The PDK used here is ASAP7 with modified .lib files: the timing, capacitance and power values were changed, while the .lef, .gds and wire RC files are unchanged. All results below are for the modified .lib, and differ from what the original PDK gives.

--- config.mk ---
export PLATFORM = asap7
export DESIGN_NAME = tmds_video_sequencer
export DESIGN_NICKNAME = d
export VERILOG_FILES = /design/src/rtl/tmds_video_sequencer.sv
export SDC_FILE = /design/constraint.sdc
export NUM_CORES = 1
export LEC_CHECK = 0
export BUFFER_PORTS_ARGS = -buffer_cell BUFx2_ASAP7_75t_R
export CORE_ASPECT_RATIO = 1.4
export CORE_UTILIZATION = 45
export CORNER = WC
export CTS_BUF_LIST = BUFx8_ASAP7_75t_R
export DETAILED_ROUTE_END_ITERATION = 7
export PLACE_DENSITY = 0.76
export SLEW_MARGIN = 20
export SYNTH_ARGS = -nofsm -noshare
export SYNTH_HDL_FRONTEND = slang
export SYNTH_SLANG_ARGS = --single-unit
export TNS_END_PERCENT = 1
export WC_NLDM_LIB_FILES = /design/modified/asap7sc7p5t_AO_RVT_SS_nldm_211120.lib /design/modified/asap7sc7p5t_INVBUF_RVT_SS_nldm_220122.lib /design/modified/asap7sc7p5t_OA_RVT_SS_nldm_211120.lib /design/modified/asap7sc7p5t_SIMPLE_RVT_SS_nldm_211120.lib /design/modified/asap7sc7p5t_SEQ_RVT_SS_nldm_220123.lib
--- constraint.sdc ---
# times in ps, capacitances in fF
create_clock -name pixclk -period 360 [get_ports pixclk]
set_clock_uncertainty 5 [all_clocks]
set_input_delay 54 -clock pixclk [delete_from_list [all_inputs] [get_ports pixclk]]
set_output_delay 54 -clock pixclk [all_outputs]
set_load 0.5 [all_outputs]
--- src/rtl/tmds_video_sequencer.sv ---
// rtl/tmds_video_sequencer.sv - raster timing sequencer with early pixel fetch and aligned TMDS control outputs
module tmds_video_sequencer #(
  parameter int H_ACTIVE = 800,
  parameter int H_FP     = 40,
  parameter int H_SYNC   = 128,
  parameter int H_BP     = 88,
  parameter int V_ACTIVE = 600,
  parameter int V_FP     = 1,
  parameter int V_SYNC   = 4,
  parameter int V_BP     = 23,
  parameter bit SYNC_POL = 1'b1,
  parameter int LEAD     = 2
) (
  input  logic        pixclk,
  input  logic        reset,
  input  logic        en,
  output logic        pix_req,
  output logic [10:0] req_x,
  output logic [9:0]  req_y,
  output logic        de,
  output logic        hsync,
  output logic        vsync,
  output logic [10:0] x,
  output logic [9:0]  y,
  output logic        frame_start,
  output logic        running
);

  localparam logic [10:0] H_LAST   = 11'(H_ACTIVE + H_FP + H_SYNC + H_BP - 1);
  localparam logic [9:0]  V_LAST   = 10'(V_ACTIVE + V_FP + V_SYNC + V_BP - 1);
  localparam logic [10:0] H_ACT    = 11'(H_ACTIVE);
  localparam logic [9:0]  V_ACT    = 10'(V_ACTIVE);
  localparam logic [10:0] HS_START = 11'(H_ACTIVE + H_FP);
  localparam logic [10:0] HS_END   = 11'(H_ACTIVE + H_FP + H_SYNC);
  localparam logic [9:0]  VS_START = 10'(V_ACTIVE + V_FP);
  localparam logic [9:0]  VS_END   = 10'(V_ACTIVE + V_FP + V_SYNC);

  localparam logic [1:0] S_IDLE  = 2'd0;
  localparam logic [1:0] S_RUN   = 2'd1;
  localparam logic [1:0] S_DRAIN = 2'd2;

  // Pipeline tuple: {de, hsync level, vsync level, x, y, frame_start}
  localparam int PW = 25;
  localparam logic [PW-1:0] IDLE_TUPLE = {1'b0, ~SYNC_POL, ~SYNC_POL, 11'd0, 10'd0, 1'b0};

  logic [1:0]    state;
  logic [1:0]    state_next;
  logic [10:0]   h;
  logic [9:0]    v;
  logic          at_frame_end;
  logic          hs_active;
  logic          vs_active;
  logic          fs_raw;
  logic [PW-1:0] pipe_in;
  logic [PW-1:0] pipe [LEAD];

  assign at_frame_end = (h == H_LAST) && (v == V_LAST);
  assign running      = (state != S_IDLE);

  // Start on any cycle from IDLE; stop only after the last cycle of a frame
  always_comb begin
    state_next = state;
    case (state)
      S_IDLE:  if (en) state_next = S_RUN;
      S_RUN:   if (!en) state_next = S_DRAIN;
      S_DRAIN: begin
        if (en) state_next = S_RUN;
        else if (at_frame_end) state_next = S_IDLE;
      end
      default: state_next = S_IDLE;
    endcase
  end

  // State register
  always_ff @(posedge pixclk or posedge reset) begin
    if (reset) state <= S_IDLE;
    else       state <= state_next;
  end

  // Raster counters: held at the origin while idle, free-running otherwise
  always_ff @(posedge pixclk or posedge reset) begin
    if (reset) begin
      h <= '0;
      v <= '0;
    end else if (state == S_IDLE) begin
      h <= '0;
      v <= '0;
    end else if (h == H_LAST) begin
      h <= '0;
      v <= (v == V_LAST) ? '0 : v + 10'd1;
    end else begin
      h <= h + 11'd1;
    end
  end

  // Request stage: issued LEAD cycles ahead of the matching de
  assign pix_req = running && (h < H_ACT) && (v < V_ACT);
  assign req_x   = pix_req ? h : '0;
  assign req_y   = pix_req ? v : '0;

  assign hs_active = (h >= HS_START) && (h < HS_END);
  assign vs_active = (v >= VS_START) && (v < VS_END);
  assign fs_raw    = running && (h == '0) && (v == '0);

  assign pipe_in = running ? {pix_req,
                              hs_active ? SYNC_POL : ~SYNC_POL,
                              vs_active ? SYNC_POL : ~SYNC_POL,
                              h, v, fs_raw}
                           : IDLE_TUPLE;

  // Output alignment pipeline, flushed to the idle tuple on reset
  always_ff @(posedge pixclk or posedge reset) begin
    if (reset) begin
      for (int i = 0; i < LEAD; i++) pipe[i] <= IDLE_TUPLE;
    end else begin
      pipe[0] <= pipe_in;
      for (int i = 1; i < LEAD; i++) pipe[i] <= pipe[i-1];
    end
  end

  assign {de, hsync, vsync, x, y, frame_start} = pipe[LEAD-1];

endmodule

--- asap7_excerpts/config.mk ---
# From asap7/config.mk (excerpt)
# The design's config.mk overrides what is set with ?=.
export DONT_USE_CELLS          = *x1p*_ASAP7* *xp*_ASAP7*
export DONT_USE_CELLS          += SDF* ICG*
export IO_PLACER_H             ?= M4
export IO_PLACER_V             ?= M5
export PLACE_DENSITY ?= 0.60
export MIN_ROUTING_LAYER       ?= M2
export MIN_CLK_ROUTING_LAYER   ?= M4
export MAX_ROUTING_LAYER       ?= M7
--- asap7_excerpts/tech.lef ---
# From asap7/lef/asap7_tech_1x_201209.lef (excerpt)
LAYER M2
  TYPE ROUTING ;
  DIRECTION HORIZONTAL ;
  WIDTH 0.018 ;
  PITCH 0.045 0.036 ;
END M2
LAYER M3
  TYPE ROUTING ;
  DIRECTION VERTICAL ;
  PITCH 0.036 ;
  WIDTH 0.018 ;
END M3
LAYER M4
  TYPE ROUTING ;
  DIRECTION HORIZONTAL ;
  PITCH 0.048 ;
  WIDTH 0.024 ;
END M4
LAYER M5
  TYPE ROUTING ;
  DIRECTION VERTICAL ;
  PITCH 0.048 ;
  WIDTH 0.024 ;
END M5
LAYER M6
  TYPE ROUTING ;
  DIRECTION HORIZONTAL ;
  PITCH 0.064 ;
  WIDTH 0.032 ;
END M6
LAYER M7
  TYPE ROUTING ;
  DIRECTION VERTICAL ;
  PITCH 0.064 ;
  WIDTH 0.032 ;
  TYPE ROUTING ;
  DIRECTION VERTICAL ;
END M7
# From asap7/lef/asap7sc7p5t_28_R_1x_220121a.lef (excerpt)
SITE asap7sc7p5t
  CLASS CORE ;
  SIZE 0.054 BY 0.270 ;
END asap7sc7p5t
--- asap7_excerpts/setRC.tcl ---
# From asap7/setRC.tcl (excerpt)
# Resistance in kohm and capacitance in fF, per um of wire. Final timing uses extracted values instead.
set_layer_rc -layer M2 -resistance 4.62311E-02 -capacitance 1.84542E-01
set_layer_rc -layer M3 -resistance 3.63251E-02 -capacitance 1.53955E-01
set_layer_rc -layer M4 -resistance 2.03083E-02 -capacitance 1.89434E-01
set_layer_rc -layer M5 -resistance 1.93005E-02 -capacitance 1.71593E-01
set_layer_rc -layer M6 -resistance 1.18619E-02 -capacitance 1.76146E-01
set_layer_rc -layer M7 -resistance 1.25311E-02 -capacitance 1.47030E-01
set_wire_rc -signal -resistance 3.23151E-02 -capacitance 1.73323E-01
set_wire_rc -clock -resistance 5.13971E-02 -capacitance 1.44549E-01
--- asap7_excerpts/modified/cells.lib ---
/* Modified .lib (not the original ASAP7 values) */
/* An excerpt, not the whole library; the values are the modified ones that the flow read. It holds,
   for a selection of cell families, the type with the most instances after synthesis of the first
   run. It also covers part of the worst setup path after synthesis of the first run. Delay tables
   are given for some arcs of that path, cut to the rows and columns near its slews and loads.
   Further tables are examples, with their first few index points only. All files have the units and
   conditions of the first. Everything else is left out. */
/* /design/modified/asap7sc7p5t_AO_RVT_SS_nldm_211120.lib (modified) */
library (asap7sc7p5t_AO_RVT_SS_nldm_211120) {
  delay_model : table_lookup;
  capacitive_load_unit (1,ff);
  leakage_power_unit : "1pW";
  time_unit : "1ps";
  voltage_unit : "1V";
  nom_voltage : 0.63;
  lu_table_template (delay_template_7x7_x1) {
    variable_1 : input_net_transition;
    variable_2 : total_output_net_capacitance;
  }
  cell (AO21x1_ASAP7_75t_R) {
    area : 0.08748;
    leakage_power () {
      value : 1276.46;
    }
    pin (Y) {
      direction : output;
      function : "(A1 * A2) + (B)";
      max_capacitance : 46.08;
      timing () {
        related_pin : "A1";
        timing_sense : positive_unate;
        timing_type : combinational;
        cell_rise (delay_template_7x7_x1) {
          index_1 ("5, 10");
          index_2 ("0.72, 1.44");
          values ( \
            "12.2652, 14.8751", \
            "12.8928, 15.5044" \
          );
        }
      }
    }
    pin (A1) {
      direction : input;
      capacitance : 0.617407;
    }
    pin (A2) {
      direction : input;
      capacitance : 0.633902;
    }
    pin (B) {
      direction : input;
      capacitance : 0.634969;
    }
  }
}
/* /design/modified/asap7sc7p5t_INVBUF_RVT_SS_nldm_220122.lib (modified) */
library (asap7sc7p5t_INVBUF_RVT_SS_nldm_211120) {
  lu_table_template (delay_template_7x7_x1) {
    variable_1 : input_net_transition;
    variable_2 : total_output_net_capacitance;
  }
  power_lut_template (power_template_7x7_x1) {
    variable_1 : input_transition_time;
    variable_2 : total_output_net_capacitance;
  }
  cell (BUFx2_ASAP7_75t_R) {
    area : 0.0729;
    leakage_power () {
      value : 2225.36;
    }
    pin (Y) {
      direction : output;
      function : "A";
      max_capacitance : 92.16;
    }
    pin (A) {
      direction : input;
      capacitance : 0.52676;
    }
  }
  cell (BUFx6f_ASAP7_75t_R) {
    area : 0.1458;
    pin (Y) {
      direction : output;
      function : "A";
      max_capacitance : 184.32;
      timing () {
        related_pin : "A";
        timing_sense : positive_unate;
        timing_type : combinational;
        cell_fall (delay_template_7x7_x1) {
          index_1 ("10, 20, 40, 80");
          index_2 ("5.76, 11.52, 23.04");
          values ( \
            "18.3316, 21.9052, 28.3082", \
            "20.6032, 24.2164, 30.6133", \
            "25.0216, 28.6158, 34.9899", \
            "31.67, 35.4787, 41.9997" \
          );
        }
      }
    }
    pin (A) {
      direction : input;
      capacitance : 1.16401;
    }
  }
  cell (INVx1_ASAP7_75t_R) {
    area : 0.04374;
    leakage_power () {
      value : 841.518;
    }
    pin (Y) {
      direction : output;
      function : "!A";
      max_capacitance : 46.08;
      timing () {
        related_pin : "A";
        timing_sense : negative_unate;
        timing_type : combinational;
        cell_rise (delay_template_7x7_x1) {
          index_1 ("10, 20, 40");
          index_2 ("0.72, 1.44, 2.88");
          values ( \
            "7.95974, 11.1691, 17.4699", \
            "10.3428, 13.6196, 19.9346", \
            "13.714, 18.2418, 25.0959" \
          );
        }
      }
      internal_power () {
        related_pin : "A";
        rise_power (power_template_7x7_x1) {
          index_1 ("5, 10, 20");
          index_2 ("0.72, 1.44, 2.88");
          values ( \
            "0.0776615, 0.0788604, 0.0797127", \
            "0.0754415, 0.0771503, 0.078155", \
            "0.0728977, 0.0740791, 0.0753381" \
          );
        }
      }
    }
    pin (A) {
      direction : input;
      capacitance : 0.71767;
    }
  }
}
/* /design/modified/asap7sc7p5t_OA_RVT_SS_nldm_211120.lib (modified) */
library (asap7sc7p5t_OA_RVT_SS_nldm_211120) {
  lu_table_template (delay_template_7x7_x1) {
    variable_1 : input_net_transition;
    variable_2 : total_output_net_capacitance;
  }
  cell (OA21x2_ASAP7_75t_R) {
    area : 0.10206;
    leakage_power () {
      value : 2495.68;
    }
    pin (Y) {
      direction : output;
      function : "(A1 * B) + (A2 * B)";
      max_capacitance : 92.16;
      timing () {
        related_pin : "A1";
        timing_sense : positive_unate;
        timing_type : combinational;
        cell_rise (delay_template_7x7_x1) {
          index_1 ("5, 10, 20");
          index_2 ("1.44, 2.88, 5.76");
          values ( \
            "17.8164, 21.2397, 27.2147", \
            "18.7198, 22.1478, 28.1247", \
            "20.7566, 24.1683, 30.1498" \
          );
        }
      }
    }
    pin (A1) {
      direction : input;
      capacitance : 0.743857;
    }
    pin (A2) {
      direction : input;
      capacitance : 0.78724;
    }
    pin (B) {
      direction : input;
      capacitance : 0.770832;
    }
  }
}
/* /design/modified/asap7sc7p5t_SIMPLE_RVT_SS_nldm_211120.lib (modified) */
library (asap7sc7p5t_SIMPLE_RVT_SS_nldm_211120) {
  lu_table_template (delay_template_7x7_x1) {
    variable_1 : input_net_transition;
    variable_2 : total_output_net_capacitance;
  }
  power_lut_template (power_template_7x7_x1) {
    variable_1 : input_transition_time;
    variable_2 : total_output_net_capacitance;
  }
  cell (AND2x2_ASAP7_75t_R) {
    area : 0.08748;
    leakage_power () {
      value : 2529.48;
    }
    pin (Y) {
      direction : output;
      function : "(A * B)";
      max_capacitance : 92.16;
    }
    pin (A) {
      direction : input;
      capacitance : 0.53252;
    }
    pin (B) {
      direction : input;
      capacitance : 0.583562;
    }
  }
  cell (AND4x2_ASAP7_75t_R) {
    area : 0.11664;
    pin (Y) {
      direction : output;
      function : "(A * B * C * D)";
      max_capacitance : 92.16;
      timing () {
        related_pin : "B";
        timing_sense : positive_unate;
        timing_type : combinational;
        cell_rise (delay_template_7x7_x1) {
          index_1 ("10, 20");
          index_2 ("2.88, 5.76, 11.52");
          values ( \
            "53.9462, 65.0248, 84.0184", \
            "56.0884, 67.1779, 86.1646" \
          );
        }
      }
    }
    pin (A) {
      direction : input;
      capacitance : 0.656782;
    }
    pin (B) {
      direction : input;
      capacitance : 0.607073;
    }
    pin (C) {
      direction : input;
      capacitance : 0.602754;
    }
    pin (D) {
      direction : input;
      capacitance : 0.623785;
    }
  }
  cell (NAND2x1_ASAP7_75t_R) {
    area : 0.08748;
    leakage_power () {
      value : 1468.66;
    }
    pin (Y) {
      direction : output;
      function : "(!A) + (!B)";
      max_capacitance : 46.08;
    }
    pin (A) {
      direction : input;
      capacitance : 1.31336;
    }
    pin (B) {
      direction : input;
      capacitance : 1.31271;
    }
  }
  cell (NAND2x2_ASAP7_75t_R) {
    area : 0.1458;
    pin (Y) {
      direction : output;
      function : "(!A) + (!B)";
      max_capacitance : 92.16;
      timing () {
        related_pin : "A";
        timing_sense : negative_unate;
        timing_type : combinational;
        cell_fall (delay_template_7x7_x1) {
          index_1 ("40, 80");
          index_2 ("2.88, 5.76, 11.52");
          values ( \
            "15.8125, 20.9789, 30.1007", \
            "20.1928, 26.5945, 37.2142" \
          );
        }
      }
    }
    pin (A) {
      direction : input;
      capacitance : 2.54353;
    }
    pin (B) {
      direction : input;
      capacitance : 2.71355;
    }
  }
  cell (NOR2x1_ASAP7_75t_R) {
    area : 0.08748;
    leakage_power () {
      value : 1190.23;
    }
    pin (Y) {
      direction : output;
      function : "(!A * !B)";
      max_capacitance : 46.08;
      timing () {
        related_pin : "A";
        timing_sense : negative_unate;
        timing_type : combinational;
        cell_rise (delay_template_7x7_x1) {
          index_1 ("5, 10, 20");
          index_2 ("0.72, 1.44");
          values ( \
            "9.06405, 12.0866", \
            "10.1249, 13.1699", \
            "11.9614, 15.0292" \
          );
        }
      }
      internal_power () {
        related_pin : "B";
        rise_power (power_template_7x7_x1) {
          index_1 ("5, 10");
          index_2 ("0.72, 1.44, 2.88");
          values ( \
            "0.14146, 0.143519, 0.144649", \
            "0.137667, 0.140137, 0.142202" \
          );
        }
      }
    }
    pin (A) {
      direction : input;
      capacitance : 1.33509;
    }
    pin (B) {
      direction : input;
      capacitance : 1.35703;
    }
  }
  cell (OR3x1_ASAP7_75t_R) {
    area : 0.08748;
    leakage_power () {
      value : 1177.71;
    }
    pin (Y) {
      direction : output;
      function : "(A) + (B) + (C)";
      max_capacitance : 46.08;
      timing () {
        related_pin : "A";
        timing_sense : positive_unate;
        timing_type : combinational;
        cell_rise (delay_template_7x7_x1) {
          index_1 ("5, 10");
          index_2 ("0.72, 1.44");
          values ( \
            "10.7804, 13.5115", \
            "11.7578, 14.5023" \
          );
        }
      }
    }
    pin (A) {
      direction : input;
      capacitance : 0.7359;
    }
    pin (B) {
      direction : input;
      capacitance : 0.68461;
    }
    pin (C) {
      direction : input;
      capacitance : 0.685308;
    }
  }
  cell (TIEHIx1_ASAP7_75t_R) {
    area : 0.04374;
    leakage_power () {
      value : 1.72664;
    }
    pin (H) {
      direction : output;
      function : "1";
    }
  }
  cell (XOR2x2_ASAP7_75t_R) {
    area : 0.16038;
    leakage_power () {
      value : 3390.28;
    }
    pin (Y) {
      direction : output;
      function : "(A * !B) + (!A * B)";
      max_capacitance : 92.16;
      timing () {
        related_pin : "A";
        timing_sense : positive_unate;
        timing_type : combinational;
        when : "!B";
        cell_rise (delay_template_7x7_x1) {
          index_1 ("5, 10");
          index_2 ("1.44, 2.88");
          values ( \
            "21.7057, 25.7177", \
            "22.6628, 26.6662" \
          );
        }
      }
    }
    pin (A) {
      direction : input;
      capacitance : 1.11838;
    }
    pin (B) {
      direction : input;
      capacitance : 1.18953;
    }
  }
}
/* /design/modified/asap7sc7p5t_SEQ_RVT_SS_nldm_220123.lib (modified) */
library (asap7sc7p5t_SEQ_RVT_SS_nldm_220123) {
  lu_table_template (delay_template_7x7) {
    variable_1 : input_net_transition;
    variable_2 : total_output_net_capacitance;
  }
  power_lut_template (passive_power_template_7x1) {
    variable_1 : input_transition_time;
  }
  cell (DFFASRHQNx1_ASAP7_75t_R) {
    area : 0.37908;
    leakage_power () {
      value : 5245.75;
    }
    pin (QN) {
      direction : output;
      function : "IQN";
      max_capacitance : 46.08;
      timing () {
        related_pin : "CLK";
        timing_sense : non_unate;
        timing_type : rising_edge;
        cell_fall (delay_template_7x7) {
          index_1 ("5, 10");
          index_2 ("2.88, 5.76");
          values ( \
            "66.4922, 79.6442", \
            "67.68, 80.823" \
          );
        }
      }
    }
    pin (CLK) {
      direction : input;
      capacitance : 0.633614;
      internal_power () {
        when : "(!D * !RESETN * !SETN * !QN)";
        rise_power (passive_power_template_7x1) {
          index_1 ("5, 10");
          values ( \
            "0.210145, 0.208589" \
          );
        }
      }
    }
    pin (D) {
      direction : input;
      capacitance : 0.770604;
    }
    pin (RESETN) {
      direction : input;
      capacitance : 1.02788;
    }
    pin (SETN) {
      direction : input;
      capacitance : 1.49856;
    }
    ff (IQN,IQNN) {
      clear : "!SETN";
      clocked_on : "CLK";
      next_state : "!D";
      preset : "!RESETN";
    }
  }
}
Results with the modified .lib:
After elaboration in Yosys (flattened, before gate mapping). Cells that the tools add are included.

Flip-flop bits (word level): 73. Input port bits: 3. Logic and storage cells: 48.

Add/sub/neg operators: 2. Magnitude comparators: 6. Equality and inequality tests: 7. Multiplexer cells: 15. Reduce and logical (&&, ||, !) cells: 13.

Operators by type and width (number): $mux W10 (4); $mux W11 (3); $mux W25 (1); $lt A11 B10 Y1 const B (2); $lt A10 B10 Y1 const B (2); $add A11 B1 Y11 const B (1); $eq A11 B11 Y1 const B (1); $ge A11 B10 Y1 const B (1); $logic_not A11 Y1 (1); $add A10 B1 Y10 const B (1); $eq A10 B10 Y1 const B (1); $ge A10 B10 Y1 const B (1); $logic_not A10 Y1 (1); $mux W2 (4); $logic_and A1 B1 Y1 (7); $pmux W2 S3 (1); $ne A2 B2 Y1 const B (2); $reduce_bool A2 Y1 (2); $ne A3 B3 Y1 const B (1); $reduce_and A3 Y1 (1); $eq A2 B1 Y1 const B (1); $eq A2 B2 Y1 const B (1); $logic_not A2 Y1 (1); $mux W1 (2).

Logic depth before layout (Yosys ltp). Gate-level depths: netlist of the first run.

Depth after elaboration: 5. Depth in mapped cells: 7.

Least setup slack after synthesis of the first run. OpenSTA, ideal clock, no wires.

Kind: reg-to-output. Start point: register state[0]. End point: output port pix_req. Arrival: 264.5 ps. Data required time: 301.0 ps. Path slack: 36.5 ps. Cell stages (with the launch flop): 7. Path buffers: 1. Cells stage by stage: DFFASRHQNx1 AND2x4 INVx2 AND4x2 NAND2x2 BUFx6f INVx1.

Cells in the longest elaborated chain, start to end: 3.

RTL lines: start: declaration (line 46) `logic [1:0] state;`; start signal: assignment (line 77) `else state <= state_next;`; $reduce_bool A2 Y1 (line 58) `assign running = (state != S_IDLE);`; $logic_and A1 B1 Y1 (2 in series) (line 97) `assign pix_req = running && (h < H_ACT) && (v < V_ACT);`; end: declaration (line 17) `output logic pix_req,`.

Every way passes these cells.

Worst setup path after layout of the first run.
Start point: register state[0]. End point: output port req_y[9].

Cells in the longest elaborated chain, start to end: 4.

RTL lines: $reduce_bool A2 Y1 (line 58); $logic_and A1 B1 Y1 (2 in series) (line 97); $mux W10 (line 99) `assign req_y = pix_req ? v : '0;`; end: declaration (line 19) `output logic [9:0] req_y,`.

Every way passes these cells.

The excerpt's cells in the synthesized netlist of the first run.
Cells by type: DFFASRHQNx1 (number 73, area of all instances 27.673 µm²); INVx1 (number 63, area of all instances 2.756 µm²); NOR2x1 (number 34, area of all instances 2.974 µm²); BUFx2 (number 33, area of all instances 2.406 µm²); AND2x2 (number 18, area of all instances 1.575 µm²); NAND2x1 (number 8, area of all instances 0.700 µm²); OR3x1 (number 7, area of all instances 0.612 µm²); BUFx6f (number 6, area of all instances 0.875 µm²); OA21x2 (number 6, area of all instances 0.612 µm²); AO21x1 (number 6, area of all instances 0.525 µm²); XOR2x2 (number 4, area of all instances 0.642 µm²); NAND2x2 (number 1, area of all instances 0.146 µm²); AND4x2 (number 1, area of all instances 0.117 µm²); TIEHIx1 (number 1, area of all instances 0.044 µm²); types not in the excerpt (25) (number 75, area of all instances 8.631 µm²); total (number 336, area of all instances 50.286 µm²).

Slew, load and delay along the worst setup path after synthesis of the first run. OpenSTA, ideal clock, no wires.

Kind: reg-to-output. Clock arrival at the launching flip-flop: 0.0 ps.

Arcs: DFFASRHQNx1 (timing arc CLK to QN, edges rise to fall, slew at the input 0.0 ps, load 3.71 fF, arc delay 69.1 ps); AND2x4 (timing arc A to Y, edges fall to fall, slew at the input 43.4 ps, load 8.21 fF, arc delay 46.2 ps); INVx2 (timing arc A to Y, edges fall to rise, slew at the input 25.9 ps, load 2.90 fF, arc delay 14.6 ps); AND4x2 (timing arc B to Y, edges rise to rise, slew at the input 18.1 ps, load 6.80 fF, arc delay 70.2 ps); NAND2x2 (timing arc A to Y, edges rise to fall, slew at the input 58.6 ps, load 6.58 fF, arc delay 25.0 ps); BUFx6f (timing arc A to Y, edges fall to fall, slew at the input 29.1 ps, load 12.91 fF, arc delay 27.0 ps); INVx1 (timing arc A to Y, edges fall to rise, slew at the input 18.5 ps, load 1.27 fF, arc delay 12.5 ps).

Arrival: 264.5 ps. Data required time: 301.0 ps. Path slack: 36.5 ps.

Results with the modified .lib:
==> results of run 1 <==
[layout by cell type, fill, tap and decap left out, types with 2 or more instances in the layout]
cell type     synthesis  final
AND2x2               18     18
AND2x4                2      2
AND3x1               17     17
AND3x2                2      2
AND4x1                6      6
AND5x1                2      2
AND5x2                2      2
AO21x1                6      6
BUFx2                33     68
BUFx3                 3      8
BUFx6f                6      3
BUFx8                 0      9
CKINVDCx5p33          0      2
DFFASRHQNx1          73     73
INVx1                63     62
INVx2                 1      3
INVx3                 0      2
NAND2x1               8      8
NOR2x1               34     34
NOR3x1                3      3
OA211x2               5      5
OA21x2                6      6
OAI21x1               5      5
OR2x2                 4      4
OR3x1                 7      7
OR3x2                 2      2
OR4x1                 5      5
OR5x1                 5      5
TIEHIx1               1     73
XNOR2x2               2      2
XOR2x2                4      4
[worst max-delay path: cells and delay by family (launching register included)]
family,cells,cell delay (ps)
and+or+nand+nor,3,127
DFF,1,62
buffers and inverters,3,53
[flip-flops by register name, indices dropped and copies added (netlist names)]
name and flops:
vsync 1, h 11, de 1, x 11
frame_start 1, hsync 1, pipe 25, y 10
v 10, state 2
[final cells by class]
type / instances / area share (%)
sequential: 73 / 45.5
clock inverter: 7 / 1.70
clock buffer: 9 / 2.59
inverter: 64 / 4.67
timing repair buffer: 79 / 10.0
multi-input combinational: 152 / 25.8
tap: 92 / 4.41
tie: 74 / 5.32
[power by group through the flow]
stage	combinational [mW]	sequential [mW]	clock [mW]
after detailed placement	0.0422	0.125	0
after global routing	0.0461	0.122	0.150
after global placement	0.0416	0.125	0
final	0.0438	0.122	0.142
after floorplan	0.0391	0.123	0
after CTS	0.0431	0.122	0.143
[cells by family (layout without fill, tap and decap cells)]
family	after synthesis	in the layout	share of synthesized area, %
AO/OA/AOI/OAI	25	25	5.51
XOR/XNOR	6	6	1.91
buffers and inverters	109	159	13.6
flip-flops	73	73	55.0
other	2	74	0.174
AND/OR/NAND/NOR	121	121	23.8
[layer usage]
| layer | up-vias | track usage, % | wire length, µm | share of wire, % |
|---|---|---|---|---|
| M7 | - | 0 | 0 | 0 |
| M6 | 0 | 0 | 0 | 0 |
| M5 | 0 | 2.83 | 35 | 4.1 |
| M4 | 42 | 1.99 | 74 | 8.7 |
| M3 | 200 | 15.5 | 476 | 56 |
| M2 | 1639 | 13.1 | 263 | 31 |
| M1 | 1181 | - | - | - |
[repair_timing]
action / CTS / global route
setup buffers: 5 / 3
endpoints found under the setup margin: 15 / 15
pin swaps: 1 / 1
gates resized for setup: 6 / 1
[stage by stage]
step / hold WS (ps) / setup slack [ps] / std cells / utilization, % / power (mW)
2_1_floorplan: 38.0 / 36.5 / 408 / - / 0.162
3_3_place_gp: 38.1 / 42.4 / 526 / 52.2 / 0.166
5_1_grt: 13.4 / 1.55 / 550 / 55.3 / 0.319
6_report: 14.7 / 8.18 / 550 / 55.3 / 0.308
3_5_place_dp: 38.5 / 39.4 / 526 / 52.2 / 0.167
4_1_cts: 14.8 / -3.35 / 547 / 55.0 / 0.308
[how the worst min path moves through the flow]
stage / startpoint / to / cells after the start
after floorplan: pipe[49] / de / 1
after global placement: pipe[28] / y[2] / 1
after detailed placement: pipe[48] / hsync / 1
after CTS: en / state[0] / 2
after global routing: en / state[0] / 2
final: en / state[0] / 2
==> impl_metrics.csv, run 1 <==
group,metric,value,unit
finish,nets,456,
pwr,power_frac_seq,39.7,%
logic_synthesis,synth-main-ff-cell,"DFFASRHQNx1",
logic_synthesis,yosysMostFrequentCell,"DFFASRHQNx1",
placed_design,port-buffer-count,49,
critical_path,reg2reg_from,"h[5]",
logic_synthesis,synth_cells,336,
global_routing,gr-total-overflow,0,
critical_path,crit_path_cell_trace,"AND2x4 -> INVx2 -> AND4x2 -> BUFx3 -> AND3x1 -> BUFx2",
routing,antenna_left,0,
floorplanning,num_rows,46,
clocking,cts_tree,"done",
pwr,max-vdd-ir-drop,2.52,mV
timing,setup_violations,0,
timing,fin_crit_sh,97.7,%
clocking,path_clk_slew,19,ps
routing,drc,0,
global_routing,grt_max_degree,32,
logic_synthesis,synthArstFlopShare,100,%
critical_path,cp_slowest_cell,"DFFASRHQNx1",
critical_path,cp-startpoint,"state[0]",
floorplanning,ios,51,
logic_synthesis,ys.warnings.count,1,
clocking,cts_max_level,3,
finish,drive_above_1_share,32.3,%
logic_synthesis,synth.top_cells.by_count,"DFFASRHQNx1, INVx1, NOR2x1",
floorplanning,die_x,10.9,µm
timing,worstMarginPinSlew,134,ps
critical_path,reg2reg_slack,38,ps
critical_path,cp_max_fo,7,
global_routing,grt_pass1_wl,1.37,mm
placed_design,postPlaceCellArea,57.5,µm²
pwr,p_leak,735,nW
clocking,cts.sink_count,73,
logic_synthesis,ys_top_cells_by_area,"DFFASRHQNx1, NOR2x1, INVx1, BUFx2, AND2x2",
timing,fmax,2840,MHz
floorplanning,start_util,45.7,%
timing,tns,0,ps
global_routing,grt_usage,6.88,%
logic_synthesis,netlist_area,50.3,µm²
routing,vias,3062,
critical_path,cp.required,301,ps
critical_path,timing_worst_setup_path_type,"register to primary output",
placed_design,gp_congestion,0.533,
routing,drt_first_pass_iters,4,
timing,final-hold-violation-count,0,
routing,viasPerCell,5.57,
timing,rsz0062_at_grt,"no",
clocking,clk_path_buf_depth,2,
finish,regArea,27.7,µm²
logic_synthesis,synth_area_leader_cell,"DFFASRHQNx1",
floorplanning,core_area,110,µm²
finish,final_area,60.8,µm²
clocking,cts_buffers,9,
critical_path,start_kind,"register",
finish,n_fill_cell,535,
timing,maxSlewHeadroom,58.2,%
logic_synthesis,avgSynthCellArea,0.150,µm²
clocking,cts_root_buf,"BUFx8",
routing,drt-initial-drc-count,79,
critical_path,ff2ff_path_depth,5,
critical_path,arrival,293,ps
placed_design,place_hpwl,643,µm
critical_path,crit_path_end_kind,"primary output",
logic_synthesis,synth_top_area_share,55.0,%
critical_path,cpPeakStageDelay,63,ps
floorplanning,die_area,159,µm²
worst_hold_path,hold_path.class,"input pin to register",
logic_synthesis,ys_seq_area_share,55.0,%
pwr,p_sw_share,42.6,%
routing,wl_per_cell,1.55,µm
finish,multi_input_area,15.7,µm²
routing,routed_wirelength,850,µm
pwr,p_per_area,5060,nW/µm²
logic_synthesis,netlist-cell-type-count,39,
pwr,p_switching,0.131,mW
global_routing,grt_pass1_vias,2814,
timing,finalCriticalPeriod,352,ps
critical_path,endpoint,"req_y[9]",
timing,final_max_slew_viol_count,0,
clocking,postCtsHoldBufs,0,
clocking,clk_latency,50,ps
finish,diodes,0,
job,maxCapViolCount,0,
logic_synthesis,ys_ff_latch,73,
floorplanning,die_h,14.5,µm
outcome,status,"finished clean",
critical_path,timing.rr.end,"v[4]",
pwr,combPwrFrac,14.2,%
finish,areaGrowthSynthToFinish,21.0,%
pwr,internal_power,0.176,mW
pwr,clockPowerShare,46.1,%
No activity file was read; power rests on OpenSTA's default activity.
==> run 2, diff against run 1 <==
--- a/config.mk
+++ b/config.mk
@@ -6,12 +6,13 @@
 export NUM_CORES = 1
 export LEC_CHECK = 0
 export BUFFER_PORTS_ARGS = -buffer_cell BUFx2_ASAP7_75t_R
-export CORE_ASPECT_RATIO = 1.4
-export CORE_UTILIZATION = 45
+export CELL_PAD_IN_SITES_DETAIL_PLACEMENT = 0
+export CELL_PAD_IN_SITES_GLOBAL_PLACEMENT = 2
+export CORE_UTILIZATION = 37
 export CORNER = WC
 export CTS_BUF_LIST = BUFx8_ASAP7_75t_R
 export DETAILED_ROUTE_END_ITERATION = 7
-export PLACE_DENSITY = 0.76
+export PLACE_DENSITY = 0.87
 export SLEW_MARGIN = 20
 export SYNTH_ARGS = -nofsm -noshare
 export SYNTH_HDL_FRONTEND = slang
Results with the modified .lib:
==> run 2 against run 1 <==
Sequential power is essentially flat; cell count shrank 0.73%; first-iteration DRC count shrank 19%; via count grew 2.4%; die area grew 18%; non-clock buffer count grew 4; sequential share of layout area grew 0.27 points; critical path depth is the same; wire length grew 2.7%; setup slack gained 0.26 ps; worst hold slack gained 2.3 ps; register-to-register slack is essentially flat.
==> impl_metrics.csv, run 2 (same netlist as run 1, synthesis figures left out) <==
group,metric,value,unit
routing,drt_first_pass_iters,4,
finish,areaGrowthSynthToFinish,20.2,%
routing,drt-initial-drc-count,64,
pwr,p_leak,734,nW
global_routing,grt_pass1_vias,2808,
finish,diodes,0,
clocking,clk_path_buf_depth,2,
routing,drc,0,
timing,worstMarginPinSlew,167,ps
timing,rsz0062_at_grt,"no",
timing,tns,0,ps
critical_path,cp_max_fo,7,
clocking,clk_latency,49,ps
finish,post-route-util,45.9,%
finish,final_common_cell,"BUFx2",
timing,final_max_slew_viol_count,0,
floorplanning,core_area,132,µm²
outcome,status,"finished clean",
clocking,cts_tree,"done",
timing,setup_violations,0,
worst_hold_path,hold_path.class,"input pin to register",
finish,top_register,"pipe",
pwr,finalPower,0.305,mW
routing,routed_wirelength,873,µm
global_routing,gr-total-overflow,0,
critical_path,cp_slowest_cell,"DFFASRHQNx1",
global_routing,grt_usage,6.08,%
timing,final-hold-violation-count,0,
finish,largest_register_ff_count,25,
global_routing,grt_pass1_wl,1.40,mm
floorplanning,die_h,13.7,µm
clocking,cts_max_level,3,
placed_design,pre_cts_slack,24.0,ps
finish,final_cell_mix,"BUFx2, DFFASRHQNx1, TIEHIx1",
clocking,cts_root_buf,"BUFx8",
routing,viasPerCell,5.74,
routing,vias,3136,
pwr,max-vdd-ir-drop,2.19,mV
placed_design,gp_congestion,0.573,
clocking,cts_buffers,9,
timing,fin_crit_sh,97.7,%
routing,wl_per_cell,1.60,µm
placed_design,place_hpwl,642,µm
job,maxCapViolCount,0,
timing,fmax,2840,MHz
clocking,cts.sink_count,73,
timing,maxSlewHeadroom,47.8,%
floorplanning,ios,51,
finish,nets,460,
routing,antenna_left,0,
pwr,p_per_area,5040,nW/µm²
floorplanning,die_area,187,µm²
critical_path,cpPeakStageDelay,62,ps
clocking,path_clk_slew,17,ps
timing,finalCriticalPeriod,352,ps
critical_path,cp.required,301,ps
critical_path,arrival,293,ps
placed_design,port-buffer-count,49,
floorplanning,start_util,38.2,%
critical_path,crit_path_end_kind,"primary output",
timing,layout_setup_ws,8.44,ps
floorplanning,num_rows,42,
global_routing,grt_max_degree,36,
floorplanning,die_x,13.7,µm
finish,drive_above_1_share,32.7,%
critical_path,timing_worst_setup_path_type,"register to primary output",
critical_path,start_kind,"register",
critical_path,crit_path_cell_trace,"AND2x4 -> INVx4 -> AND4x2 -> BUFx6f -> AND3x1 -> BUFx2",
==> run 2: changes by cell type in the layout (fill, tap and decap cells not counted), sizes merged <==
cell	delta
BUF	+4
CKINVDC	-2
INV	+2
==> run 2: final timing paths <==
kind                       endpoint  slack (ps)  depth (start not counted)     start
max in group asynchronous      h[5]         222                          3     reset
hold / removal             state[0]          17                          2        en
hold reg to reg                y[0]          36                          1  pipe[26]
setup / recovery           req_x[4]           8                          6  state[1]
min in group asynchronous      h[6]          44                          2     reset
setup reg to reg               v[4]          39                          5      h[9]
==> run 2: layout make-up <==
cell class	instances	area (µm²)
clock inverter	7	0.539
multi-input combinational	152	15.7
sequential	73	27.7
tap	84	2.45
fill	710	71.2
timing repair buffer	83	6.43
inverter	64	2.87
clock buffer	9	1.57
tie	74	3.24
==> run 2: report_power, final <==
part	internal [mW]	total, mW	switching [mW]
Clock	0.0463	0.137	0.0903
Combinational	0.0119	0.0463	0.0339
Sequential	0.118	0.122	0.00383
Total	0.176	0.305	0.128
==> run 2: worst max-delay path, delay by kind of cell (launching register included) <==
| family | cells | cell delay [ps] |
|---|---|---|
| AND/OR/NAND/NOR | 3 | 130 |
| flip-flops | 1 | 62 |
| buffers and inverters | 3 | 50 |
==> run 2: timing repair <==
action	CTS	global route
setup endpoints to repair	21	21
hold buffers	0	0
setup buffers	6	7
pin swaps	2	2
gates resized for setup	3	1
cloned	0	0
==> run 2: metrics by stage <==
step,hold WS [ps],instance area [µm²],instances
global placement,38.1,57.1,517
floorplan,38.0,53.5,408
detailed placement,38.3,57.1,517
global route,14.3,60.5,546
finish,17.0,60.5,546
CTS,16.3,59.9,539
==> run 2: layer usage <==
metal | part of all wire, % | vias to the layer above | wire [µm] | global-route usage, %
M1 | - | 1189 | - | -
M2 | 37 | 1750 | 325 | 13.5
M3 | 49 | 164 | 430 | 11.8
M4 | 9.4 | 31 | 82 | 2.02
M5 | 3.7 | 2 | 32 | 2.59
M6 | 0.34 | 0 | 3 | 0
M7 | 0 | - | 0 | 0
==> run 3, diff against run 2 <==
--- a/config.mk
+++ b/config.mk
@@ -12,8 +12,8 @@
 export CORNER = WC
 export CTS_BUF_LIST = BUFx8_ASAP7_75t_R
 export DETAILED_ROUTE_END_ITERATION = 7
+export MAX_ROUTING_LAYER = M5
 export PLACE_DENSITY = 0.87
-export SLEW_MARGIN = 20
 export SYNTH_ARGS = -nofsm -noshare
 export SYNTH_HDL_FRONTEND = slang
 export SYNTH_SLANG_ARGS = --single-unit
Results with the modified .lib:
==> run 3 against run 2 <==
Sequential cell count unchanged; combinational power down 4.5%; clock power down 7%; cell count down 0.92%; setup slack worse by 1.4 ps; global-route usage up 1.8 points.
==> impl_metrics.csv, run 3 (same netlist as run 1, synthesis figures left out) <==
group,metric,value,unit
critical_path,cp_max_fo,7,
critical_path,path_buf_inv,3,
clocking,cts_tree,"done",
critical_path,cp-startpoint,"state[1]",
pwr,p_per_area,4890,nW/µm²
critical_path,critical_path.top_delay_family,"simple AND/OR/NAND/NOR gates",
critical_path,cp_slowest_cell,"DFFASRHQNx1",
clocking,cts.sink_count,73,
placed_design,gp_congestion,0.626,
clocking,cts_root_buf,"BUFx8",
routing,vias,3093,
timing,finalCriticalPeriod,353,ps
critical_path,start_kind,"register",
critical_path,reg2reg_from,"h[5]",
timing,layout_setup_ws,7.05,ps
placed_design,place_inst,517,
global_routing,grt_pass1_wl,1.39,mm
pwr,p_switching,0.120,mW
routing,drt-initial-drc-count,42,
clocking,cts_max_level,3,
pwr,combPwrFrac,15.0,%
placed_design,pre_cts_slack,25.6,ps
pwr,power_frac_seq,41.6,%
timing,fmax,2830,MHz
finish,diodes,0,
timing,worstMarginPinSlew,155,ps
pwr,clockPowerShare,43.4,%
floorplanning,die_x,13.7,µm
floorplanning,core_area,132,µm²
critical_path,crit_path_cell_trace,"AND2x4 -> INVx2 -> AND4x2 -> BUFx6f -> AND3x1 -> BUFx3",
finish,finalNonFillerCells,541,
clocking,path_clk_slew,18,ps
routing,viasPerCell,5.72,
placed_design,port-buffer-count,49,
job,maxCapViolCount,0,
global_routing,grt_pass1_vias,2882,
outcome,status,"finished clean",
global_routing,grt_max_degree,36,
critical_path,ff2ff_path_depth,5,
timing,tns,0,ps
floorplanning,die_h,13.7,µm
timing,rsz0062_at_grt,"yes",
finish,final_cell_mix,"DFFASRHQNx1, TIEHIx1, INVx1, BUFx2, NOR2x1",
routing,routed_wirelength,852,µm
finish,nets,456,
critical_path,timing_worst_setup_path_type,"register to primary output",
critical_path,path_depth,6,
global_routing,gr-total-overflow,0,
timing,final-hold-violation-count,0,
pwr,p_sw_share,40.7,%
placed_design,place_hpwl,634,µm
clocking,clk_latency,48,ps
timing,maxSlewHeadroom,51.6,%
floorplanning,start_util,38.2,%
critical_path,endpoint,"req_x[3]",
pwr,p_leak,738,nW
floorplanning,num_rows,42,
clocking,clk_path_buf_depth,2,
finish,drive_above_1_share,31.9,%
floorplanning,die_area,187,µm²
routing,wl_per_cell,1.57,µm
routing,antenna_left,0,
critical_path,crit_path_end_kind,"primary output",
finish,areaGrowthSynthToFinish,19.7,%
critical_path,cp.required,301,ps
timing,fin_crit_sh,98.0,%
critical_path,timing.rr.end,"v[4]",
critical_path,cpPeakStageDelay,67,ps
clocking,cts_buffers,9,
floorplanning,ios,51,
timing,final_max_slew_viol_count,0,
critical_path,arrival,294,ps
finish,largest_register_ff_count,25,
worst_hold_path,hp-start,"en",
routing,drt_first_pass_iters,4,
critical_path,reg2reg_slack,38,ps
routing,drc,0,
global_routing,grt_usage,7.85,%
pwr,max-vdd-ir-drop,1.94,mV
pwr,internal_power,0.174,mW
finish,top_register,"pipe",
worst_hold_path,hold_path.class,"input pin to register",
timing,setup_violations,0,
## run 3: cell types whose count changed in the layout (fill, tap and decap cells not counted)
| cell | previous run | this run |
|---|---|---|
| BUFx2 | 77 | 64 |
| BUFx3 | 1 | 11 |
| INVx4 | 3 | 0 |
| INVx5 | 2 | 0 |
| AND3x1 | 17 | 16 |
| AND3x4 | 0 | 1 |
| BUFx6f | 5 | 4 |
| INVx1 | 63 | 64 |
| INVx2 | 2 | 3 |
| INVx3 | 1 | 2 |
| INVx6 | 0 | 1 |
## run 3: cell type report
cell class	count	area (µm²)
Multi-Input combinational cell	152	15.8
Timing Repair Buffer	79	6.21
Tie cell	74	3.24
Tap cell	84	2.45
Fill cell	667	71.5
Inverter	64	2.84
Clock buffer	9	1.57
Sequential cell	73	27.7
Clock inverter	6	0.394
## run 3: how the worst min path moves through the flow
stage	endpoint	cells past startpoint	slack, ps
floorplan	de	1	38
global placement	y[0]	1	38
detailed placement	x[9]	1	38
CTS	state[0]	2	16
global route	state[0]	2	15
finish	state[0]	2	17
## run 3: per-layer routing
layer	GRT usage, %	routed length (µm)	up-vias
M7	-	0	-
M6	-	0	0
M5	3.14	40	0
M4	1.76	78	40
M3	11.3	406	167
M2	13.6	327	1706
M1	-	-	1180
## run 3: timing repair
item,4_1_cts,5_1_grt
resized for setup,10,0
hold buffers,0,0
setup buffers,4,5
pin swaps,2,1
gates cloned,0,0
setup endpoints to repair,21,21
## run 3: power by group through the flow
stage	Sequential, mW	Clock [mW]	Combinational [mW]
2_1_floorplan	0.123	0	0.0391
3_3_place_gp	0.124	0	0.0417
3_5_place_dp	0.125	0	0.0420
4_1_cts	0.122	0.131	0.0440
5_1_grt	0.123	0.137	0.0473
6_report	0.122	0.128	0.0442
## run 3: stage by stage
stage | power [mW] | utilization [%] | instance area, µm² | hold slack, ps
after detailed placement | 0.167 | 43.4 | 57.1 | 38.5
after global placement | 0.166 | 43.4 | 57.1 | 38.1
after global routing | 0.307 | 45.7 | 60.2 | 14.7
after CTS | 0.298 | 45.4 | 59.8 | 15.6
after floorplan | 0.162 | - | 53.5 | 38.0
final | 0.294 | 45.7 | 60.2 | 16.9
